$ cat src/rtl/sva_result_collector.sv
`default_nettype none
// ============================================================================
// Module   : sva_result_collector
// Brief    : Counts checker success/fail/lazy pulses, keeps an aggregate
//            verdict and logs timestamps of fails in a small FIFO.
// Revision : 1.0 - initial release
// ============================================================================
module sva_result_collector #(
    parameter int CNT_W = 16,
    parameter int TS_W  = 32,
    parameter int DEPTH = 8
) (
    input  logic             sys_clk,
    input  logic             sys_rst,
    input  logic             clr,
    input  logic             succ_i,
    input  logic             fail_i,
    input  logic             lazy_succ_i,
    output logic [CNT_W-1:0] succ_cnt,
    output logic [CNT_W-1:0] fail_cnt,
    output logic [CNT_W-1:0] lazy_cnt,
    output logic [1:0]       verdict,
    output logic             err_sticky,
    output logic [TS_W-1:0]  first_fail_ts,
    output logic             evt_valid,
    input  logic             evt_ready,
    output logic [TS_W-1:0]  evt_ts,
    output logic             ovf,
    output logic [CNT_W-1:0] drop_cnt
);

    localparam int              c_AW      = $clog2(DEPTH);
    localparam logic [c_AW:0]   c_PTR_ONE = (c_AW+1)'(1);
    localparam logic [CNT_W-1:0] c_CNT_ONE = CNT_W'(1);
    localparam logic [TS_W-1:0]  c_TS_ONE  = TS_W'(1);

    typedef enum logic [1:0] {
        ST_NONE = 2'b00,
        ST_PASS = 2'b01,
        ST_FAIL = 2'b10
    } state_t;

    state_t          r_state;
    state_t          w_state_nxt;
    logic [TS_W-1:0] r_ts;
    logic [TS_W-1:0] r_mem [DEPTH];
    logic [c_AW:0]   r_wr_ptr;
    logic [c_AW:0]   r_rd_ptr;
    logic [c_AW:0]   w_wr_nxt;
    logic [c_AW:0]   w_rd_nxt;
    logic            w_empty;
    logic            w_full;
    logic            w_pop;
    logic            w_push;
    logic            w_drop;
    logic [TS_W-1:0] w_head_nxt;

    function automatic logic [CNT_W-1:0] f_sat_inc(input logic [CNT_W-1:0] v,
                                                   input logic en);
        return (en && (v != '1)) ? v + c_CNT_ONE : v;
    endfunction

    always_comb begin
        w_state_nxt = ST_NONE;
        case (r_state)
            ST_NONE: begin
                if (fail_i)
                    w_state_nxt = ST_FAIL;
                else if (succ_i || lazy_succ_i)
                    w_state_nxt = ST_PASS;
                else
                    w_state_nxt = ST_NONE;
            end
            ST_PASS: w_state_nxt = fail_i ? ST_FAIL : ST_PASS;
            ST_FAIL: w_state_nxt = ST_FAIL;
            default: w_state_nxt = ST_NONE;
        endcase
    end

    // A push into a full FIFO is accepted only when the head leaves in the same cycle.
    always_comb begin
        w_empty  = (r_wr_ptr == r_rd_ptr);
        w_full   = (r_wr_ptr[c_AW] != r_rd_ptr[c_AW]) &&
                   (r_wr_ptr[c_AW-1:0] == r_rd_ptr[c_AW-1:0]);
        w_pop    = !w_empty && evt_ready;
        w_push   = fail_i && (!w_full || w_pop);
        w_drop   = fail_i && w_full && !w_pop;
        w_wr_nxt = w_push ? r_wr_ptr + c_PTR_ONE : r_wr_ptr;
        w_rd_nxt = w_pop  ? r_rd_ptr + c_PTR_ONE : r_rd_ptr;
        // Forward the incoming timestamp when it becomes the new head.
        if (w_push && (r_wr_ptr[c_AW-1:0] == w_rd_nxt[c_AW-1:0]))
            w_head_nxt = r_ts;
        else
            w_head_nxt = r_mem[w_rd_nxt[c_AW-1:0]];
    end

    always_ff @(posedge sys_clk) begin
        if (w_push && !clr)
            r_mem[r_wr_ptr[c_AW-1:0]] <= r_ts;
    end

    always_ff @(posedge sys_clk or posedge sys_rst) begin
        if (sys_rst) begin
            r_ts          <= '0;
            r_state       <= ST_NONE;
            r_wr_ptr      <= '0;
            r_rd_ptr      <= '0;
            succ_cnt      <= '0;
            fail_cnt      <= '0;
            lazy_cnt      <= '0;
            drop_cnt      <= '0;
            verdict       <= ST_NONE;
            err_sticky    <= 1'b0;
            first_fail_ts <= '0;
            evt_valid     <= 1'b0;
            evt_ts        <= '0;
            ovf           <= 1'b0;
        end else if (clr) begin
            r_ts          <= '0;
            r_state       <= ST_NONE;
            r_wr_ptr      <= '0;
            r_rd_ptr      <= '0;
            succ_cnt      <= '0;
            fail_cnt      <= '0;
            lazy_cnt      <= '0;
            drop_cnt      <= '0;
            verdict       <= ST_NONE;
            err_sticky    <= 1'b0;
            first_fail_ts <= '0;
            evt_valid     <= 1'b0;
            evt_ts        <= '0;
            ovf           <= 1'b0;
        end else begin
            r_ts          <= r_ts + c_TS_ONE;
            r_state       <= w_state_nxt;
            r_wr_ptr      <= w_wr_nxt;
            r_rd_ptr      <= w_rd_nxt;
            succ_cnt      <= f_sat_inc(succ_cnt, succ_i);
            fail_cnt      <= f_sat_inc(fail_cnt, fail_i);
            lazy_cnt      <= f_sat_inc(lazy_cnt, lazy_succ_i);
            drop_cnt      <= f_sat_inc(drop_cnt, w_drop);
            verdict       <= w_state_nxt;
            err_sticky    <= err_sticky | fail_i;
            if (fail_i && !err_sticky)
                first_fail_ts <= r_ts;
            evt_valid     <= (w_wr_nxt != w_rd_nxt);
            evt_ts        <= w_head_nxt;
            ovf           <= ovf | w_drop;
        end
    end

endmodule
`default_nettype wire

$ cat config.mk
export PLATFORM = ihp-sg13g2
export DESIGN_NAME = sva_result_collector
export DESIGN_NICKNAME = d
export VERILOG_FILES = /design/src/rtl/sva_result_collector.sv
export SDC_FILE = /design/constraint.sdc
export NUM_CORES = 1
export LEC_CHECK = 0
export BUFFER_PORTS_ARGS = -buffer_cell sg13g2_buf_4
export CAP_MARGIN = 5
export CELL_PAD_IN_SITES_DETAIL_PLACEMENT = 0
export CELL_PAD_IN_SITES_GLOBAL_PLACEMENT = 1
export CORE_MARGIN = 20
export CORE_UTILIZATION = 45
export DETAILED_ROUTE_END_ITERATION = 7
export PLACE_DENSITY = 0.83
export SYNTH_ARGS = -nofsm -noshare
export SYNTH_HDL_FRONTEND = slang
export SYNTH_SLANG_ARGS = --single-unit
$ cat constraint.sdc
create_clock -name sys_clk -period 4.6 [get_ports sys_clk]
set_input_delay 1.38 -clock sys_clk [delete_from_list [all_inputs] [get_ports sys_clk]]
set_output_delay 1.38 -clock sys_clk [all_outputs]
set_load 0.05 [all_outputs]
==> results.toml, run 1 <==
[timing]
fin_setup_tns_ns = 0
max_slew_margin_pct = 75.9
tightest_slew_ns = 0.604
fin_crit_sh_pct = 71.3
drv_fanout = 0
rsz0062_at_grt = "false"
max_freq_ghz = 0.305
hold_viol_final = 0
period_needed_ns = 3.28
clock_skew_ns = 0.00865
drv_slew = 0
fin_ws_ns = 1.32
finalSetupViolCount = 0

[final_layout]
final_net_count = 2784
final_area_sq_um = 46800
layout-drive-gt1-share_pct = 7.70
antennaDiodeCount = 0
fin_util_pct = 52.8
syn_to_final_growth_pct = 14.7

[synth]
synth_xor_xnor_area_share_pct = 3.24
synth-seq-cells = 429
synth-compound-area-share_pct = 12.5
ys_types = 37
synth_ff_type = "dfrbpq_1"
synth.most_common_cell = "dfrbpq_1"
synth_area_sq_um = 40800
synth_common_cells = "429 x dfrbpq_1, 263 x nand2_1, 215 x o21ai_1"
ys_top_cells_by_area = "dfrbpq_1 52%, mux2_1 8.2%, o21ai_1 4.8%"
synth.top_cell.area_share_pct = 51.5
ys_warn_count = 1
avgSynthCellArea_sq_um = 17.7
synth_mux_area_share_pct = 8.37
synthCells = 2306
synth_area_leader_cell = "dfrbpq_1"
yosys.area_share.simple_pct = 16.6
ys_seq_area_share_pct = 51.5
synth_comb_area_leader = "simple AND/OR/NAND/NOR gates"

[clock_network]
cts.path.max_buffers = 3
cts_root_buf = "buf_16"
postCtsSetupBuffers = 0
cts_tree = "done"
path_clk_slew_ns = 0.02
clock_sinks = 429
numCtsBuffers = 63
hold_buffers = 0
cts.repair.resized = 0
h-tree-depth = 3
clk_latency_ns = 0.29

[route]
vias_per_cell = 6.61
postRouteAntennaNets = 0
vias = 18376
dr.pass1.iters = 5
wl_per_cell_um = 32.1
first_iter_violations = 1144
drc = 0
drt_wl_total_um = 89200

[global_routing]
grt_use_total_pct = 9.74
grt_pass1_vias = 18145
grt_pass1_wl_um = 134000
globalRoute.totalOverflow = 0
antenna_found_initial = 0
grt_max_degree = 9

[floorplanning]
initial_core_util_pct = 46.1
coreArea_sq_um = 88600
die_area_sq_um = 116000
tap_cells = 0
dieWidth_um = 341
num_rows = 78
io-pin-count = 140
die_y_um = 341

[power_and_ir_drop]
clock_power_share_pct = 34.9
p_comb_share_pct = 7.6
worst_ir_drop_vdd_v = 0.00369
power_density_nw_per_um2 = 194
swShare_pct = 17.9
power.internal_uw = 7440
power_leakage_uw = 2.90
pwr-share-seq_pct = 57.5
switchingPower_uw = 1620

[setup_path]
setup.worst_path.class = "in2reg"
cpPeakStageDelay_ns = 0.23
cp_slowest_cell = "buf_1"
arrival_ns = 3.43
crit_path_cell_trace = "buf_4 > buf_1 > and2_1 > buf_1 > buf_1 > buf_1 > buf_1 > buf_1 > and2_1 > a21oi_1 > a221oi_1 > a22oi_1 > a221oi_1"
cp_top_family = "buffers and inverters"
end_kind = "register"
cp-start-kind = "input pin"
critPathBufInv = 7
worstPathMaxFanout = 8
required_ns = 4.74
cp_common_cell = "buf_1"

[place]
dp_hpwl_um = 68300
gp_congestion = 0.503
pre_cts_ws_ns = 1.11
placed_area_sq_um = 43800
portBuffers = 139

[status]
status = "finished clean"

[hold_path]
hp-class = "reg2reg"

[job]
cap_violations = 0
-- cells by family after synthesis --
family / after synthesis
multiplexers: 186
AND/OR/NAND/NOR: 784
XOR/XNOR: 91
other: 1
buffers and inverters: 319
flip-flops: 429
AO/OA/AOI/OAI: 496
-- placed cells by master (no fill, tap or decap) --
master,instances
dfrbpq_1,429
buf_1,280
nand2_1,263
tiehi,256
o21ai_1,215
nor2_1,190
mux2_1,184
buf_4,139
a21oi_1,133
a221oi_1,75
buf_16,65
nand3_1,55
xnor2_1,54
nor4_1,54
inv_1,49
a22oi_1,45
nand2b_1,39
xor2_1,37
nand4_1,36
and2_1,36
or4_1,32
a21o_1,28
nor3_1,26
or2_1,16
and4_1,12
and3_1,7
nor2b_1,5
or3_1,4
nor4_2,3
mux4_1,2
nor2_2,2
nand3b_1,2
inv_2,1
nand2_2,1
nor3_2,1
buf_8,1
buf_2,1
-- flip-flops by register name (all words and copies together) (netlist names), 16 cells and up --
signal and flops:
succ_cnt 16, fail_cnt 16, r_ts 32, drop_cnt 16
evt_ts 32, first_fail_ts 32, lazy_cnt 16, r_mem 256
-- worst register-to-register path: cells and delay by family (launching register included) --
kind / cells / stage delay [ns]
AND/OR/NAND/NOR: 3 / 0.81
AO/OA/AOI/OAI: 2 / 0.23
flip-flops: 1 / 0.29
buffers and inverters: 3 / 0.78
XOR/XNOR: 1 / 0.28
-- final cells by class --
class                           count  area, sq um
Timing Repair Buffer              420         4060
Multi-Input combinational cell   1557        16600
Sequential cell                   429        21000
Fill cell                        4788        41800
Tie cell                          256         1860
Clock buffer                       66         2970
Inverter                           50          274
-- routing by layer --
metal / vias to the layer above / track usage [%] / routed length [um]
Metal4: 17 / 0.464 / 5140
Metal5: - / 0.00877 / 120
Metal2: 8518 / 23.4 / 43900
Metal1: 9060 / - / -
Metal3: 781 / 15.9 / 40000
-- stage by stage --
| stage | cells | power (uW) | hold WS, ns |
|---|---|---|---|
| floorplan | 2561 | 5790 | 0.260 |
| global placement | 2712 | 5910 | 0.272 |
| detailed placement | 2712 | 5930 | 0.276 |
| CTS | 2778 | 9070 | 0.282 |
| global route | 2778 | 9260 | 0.288 |
| finish | 2778 | 9060 | 0.279 |
-- path summary, 6_finish.rpt --
kind,cells after the start,slack (ns),start,endpoint
setup / recovery,13,1.32,evt_ready,evt_ts[31]$_DFF_PP0_
hold / removal,2,0.28,r_mem[6][9]$_DFFE_PP_,r_mem[6][9]$_DFFE_PP_
setup reg to reg,9,2.07,r_rd_ptr[1]$_DFF_PP0_,evt_ts[31]$_DFF_PP0_
hold reg to reg,2,0.28,r_mem[6][9]$_DFFE_PP_,r_mem[6][9]$_DFFE_PP_
max in group asynchronous,6,2.06,sys_rst,r_ts[6]$_DFF_PP0_
min in group asynchronous,2,1.60,sys_rst,r_ts[29]$_DFF_PP0_
-- power groups by stage --
stage | clock network (uW) | registers [uW] | logic [uW]
after detailed placement | 0 | 5250 | 675
after floorplan | 0 | 5310 | 478
final | 3170 | 5210 | 689
after global routing | 3310 | 5210 | 742
after global placement | 0 | 5250 | 661
after CTS | 3180 | 5210 | 679
No activity file was read; power rests on OpenSTA's default activity.
==> inputs of run 2 (changes only) <==
- ABC_AREA: not set -> 1
- CORE_UTILIZATION: 45 -> 43
- clock period: 4.6 -> 2.65 ns (I/O delays scaled with it)
==> results.toml, run 2 <==
[status]
status = "finished clean"

[timing]
max_slew_margin_pct = 83.8
drv_fanout = 0
drv_slew = 0
fin_crit_sh_pct = 91.6
fin_setup_tns_ns = 0
clock_skew_ns = 0.00800
tightest_slew_ns = 0.407
hold_viol_final = 0
fin_ws_ns = 0.222
max_freq_ghz = 0.412
period_needed_ns = 2.43
finalSetupViolCount = 0

[floorplanning]
num_rows = 75
dieWidth_um = 329
coreArea_sq_um = 81800
tap_cells = 0
io-pin-count = 140
die_y_um = 329
die_area_sq_um = 108000
initial_core_util_pct = 43.8

[power_and_ir_drop]
clock_power_share_pct = 34.6
power_density_nw_per_um2 = 363
p_comb_share_pct = 7.0
switchingPower_uw = 2720
power.internal_uw = 13100
worst_ir_drop_vdd_v = 0.00821
power_leakage_uw = 2.64
swShare_pct = 17.2
total_power_uw = 15800
pwr-share-seq_pct = 58.4

[route]
vias = 16229
drc = 0
metal4_length_um = 1480
metal3WireLength_um = 30500
vias_per_cell = 5.78
postRouteAntennaNets = 0
dr.pass1.iters = 4
wl_per_cell_um = 25.3
drt_wl_total_um = 71100
first_iter_violations = 661
drt-metal2-wl_um = 39000

[synth]
synth-seq-cells = 429
synth_common_cells = "429 x dfrbpq_1, 401 x o21ai_1, 359 x nand2_1"
synth.most_common_cell = "dfrbpq_1"
ys_warn_count = 1
synthCells = 2250
avgSynthCellArea_sq_um = 15.9
ys_top_cells_by_area = "dfrbpq_1 59%, o21ai_1 10%, nand2_1 7.3%"
ys_seq_area_share_pct = 58.6
synth_area_sq_um = 35800
synth_ff_type = "dfrbpq_1"
ys_types = 30
synth_area_leader_cell = "dfrbpq_1"
synth.top_cell.area_share_pct = 58.6

[setup_path]
setup.worst_path.class = "reg2reg"
cp-start-kind = "register"
worstPathMaxFanout = 6
cpPeakStageDelay_ns = 0.19
required_ns = 2.81
cp_slowest_cell = "nand4_1"
cp_common_cell = "nor3_2"
arrival_ns = 2.59
end_kind = "register"
crit_path_cell_trace = "nand3_1 > nor3_2 > nand4_1 > nor3_2 > nand4_1 > buf_4 > nor3_2 > nand4_1 > buf_4 > nor3_2 > nand4_1 > buf_2 > nor3_2 > nand3_1 > nand2_1 > nor2b_2"

[global_routing]
grt_max_degree = 9
grt_pass1_wl_um = 110000
grt_use_total_pct = 8.46
antenna_found_initial = 0
grt_pass1_vias = 16425
globalRoute.totalOverflow = 0

[final_layout]
multi_input_area_sq_um = 12300
antennaDiodeCount = 0
syn_to_final_growth_pct = 21.4
ff_latch_area_sq_um = 21000
layout_commonest_cell = "dfrbpq_1"
fin_util_pct = 53.2
stdcell_count = 2810
final_cell_mix = "429 x dfrbpq_1, 401 x o21ai_1, 359 x nand2_1"
final_net_count = 2816
fill_cells = 4551
layout-drive-gt1-share_pct = 9.40
largest_reg_flops = 256

[clock_network]
clock_sinks = 429
h-tree-depth = 3
path_clk_slew_ns = 0.03
numCtsBuffers = 63
postCtsSetupBuffers = 0
cts.path.max_buffers = 3
cts_tree = "done"
cts.repair.resized = 0
hold_buffers = 0
clk_latency_ns = 0.28
cts_root_buf = "buf_16"

[job]
cap_violations = 0

[place]
gp_congestion = 0.461
pre_cts_ws_ns = 0.127
portBuffers = 139
dp_hpwl_um = 54900
placedCellCount = 2742

[hold_path]
hp-class = "reg2reg"
==> run 2: cell types whose count changed after synthesis, moves of 46 or more <==
cell,change
o21ai_1,+186
a221oi_1,-67
nor2_1,-46
buf_2,-84
inv_1,+165
nor3_1,+67
nor4_1,-52
mux2_1,-184
nand2b_1,+59
buf_1,+51
nand2_1,+96
==> run 2: cell type report <==
class	count	area share (%)
Inverter	216	2.71
Tie cell	256	4.27
Sequential cell	429	48.3
Timing Repair Buffer	416	9.67
Clock buffer	66	6.83
Multi-Input combinational cell	1427	28.2
==> run 2: layer usage <==
layer   track usage, %  vias to the layer above  part of all wire, %
Metal3            13.3                      240                   43
Metal5               0                        -                0.068
Metal4           0.126                        2                  2.1
Metal1               -                     8548                    -
Metal2            21.2                     7439                   55
==> run 2: path summary, 6_finish.rpt <==
kind                                             start                 endpoint  slack (ns)  depth (start not counted)
worst max register to register       r_ts[0]$_DFF_PP0_       r_ts[31]$_DFF_PP0_        0.22                         16
worst min-delay path            r_mem[0][18]$_DFFE_PP_   r_mem[0][18]$_DFFE_PP_        0.29                          2
worst max-delay path                 r_ts[0]$_DFF_PP0_       r_ts[31]$_DFF_PP0_        0.22                         16
worst min register to register  r_mem[0][18]$_DFFE_PP_   r_mem[0][18]$_DFFE_PP_        0.29                          2
max in group asynchronous                      sys_rst    r_wr_ptr[3]$_DFF_PP0_        1.13                          5
min in group asynchronous                      sys_rst  succ_cnt[4]$_DFFE_PP0P_        0.92                          3
==> run 2: power groups by stage <==
stage / combinational [uW] / clock, uW / sequential (uW)
finish: 1110 / 5460 / 9230
global route: 1230 / 5730 / 9240
CTS: 1120 / 5510 / 9230
detailed placement: 1110 / 0 / 9300
global placement: 1100 / 0 / 9290
floorplan: 535 / 0 / 9430
==> run 2: worst max-delay path, delay by kind of cell (launching register included) <==
family                 cells  cell delay, ns
AND/OR/NAND/NOR           13            1.73
buffers and inverters      3            0.39
flip-flops                 1            0.18
==> run 2: stage by stage <==
step	instance area, sq um	hold WS, ns
3_3_place_gp	40500	0.275
4_1_cts	43500	0.287
5_1_grt	43500	0.297
6_report	43500	0.286
3_5_place_dp	40500	0.279
2_1_floorplan	37700	0.266
==> run 2: cell families (layout without fill, tap and decap cells) <==
group / Yosys count / in the layout / synth area share, %
xor gates and xnor gates: 14 / 14 / 0.567
DFF: 429 / 429 / 58.6
other: 1 / 256 / 0.0202
and+or+nand+nor: 825 / 825 / 18.6
AOI/OAI and AO/OA: 588 / 588 / 15.1
buffers and inverters: 393 / 698 / 7.10
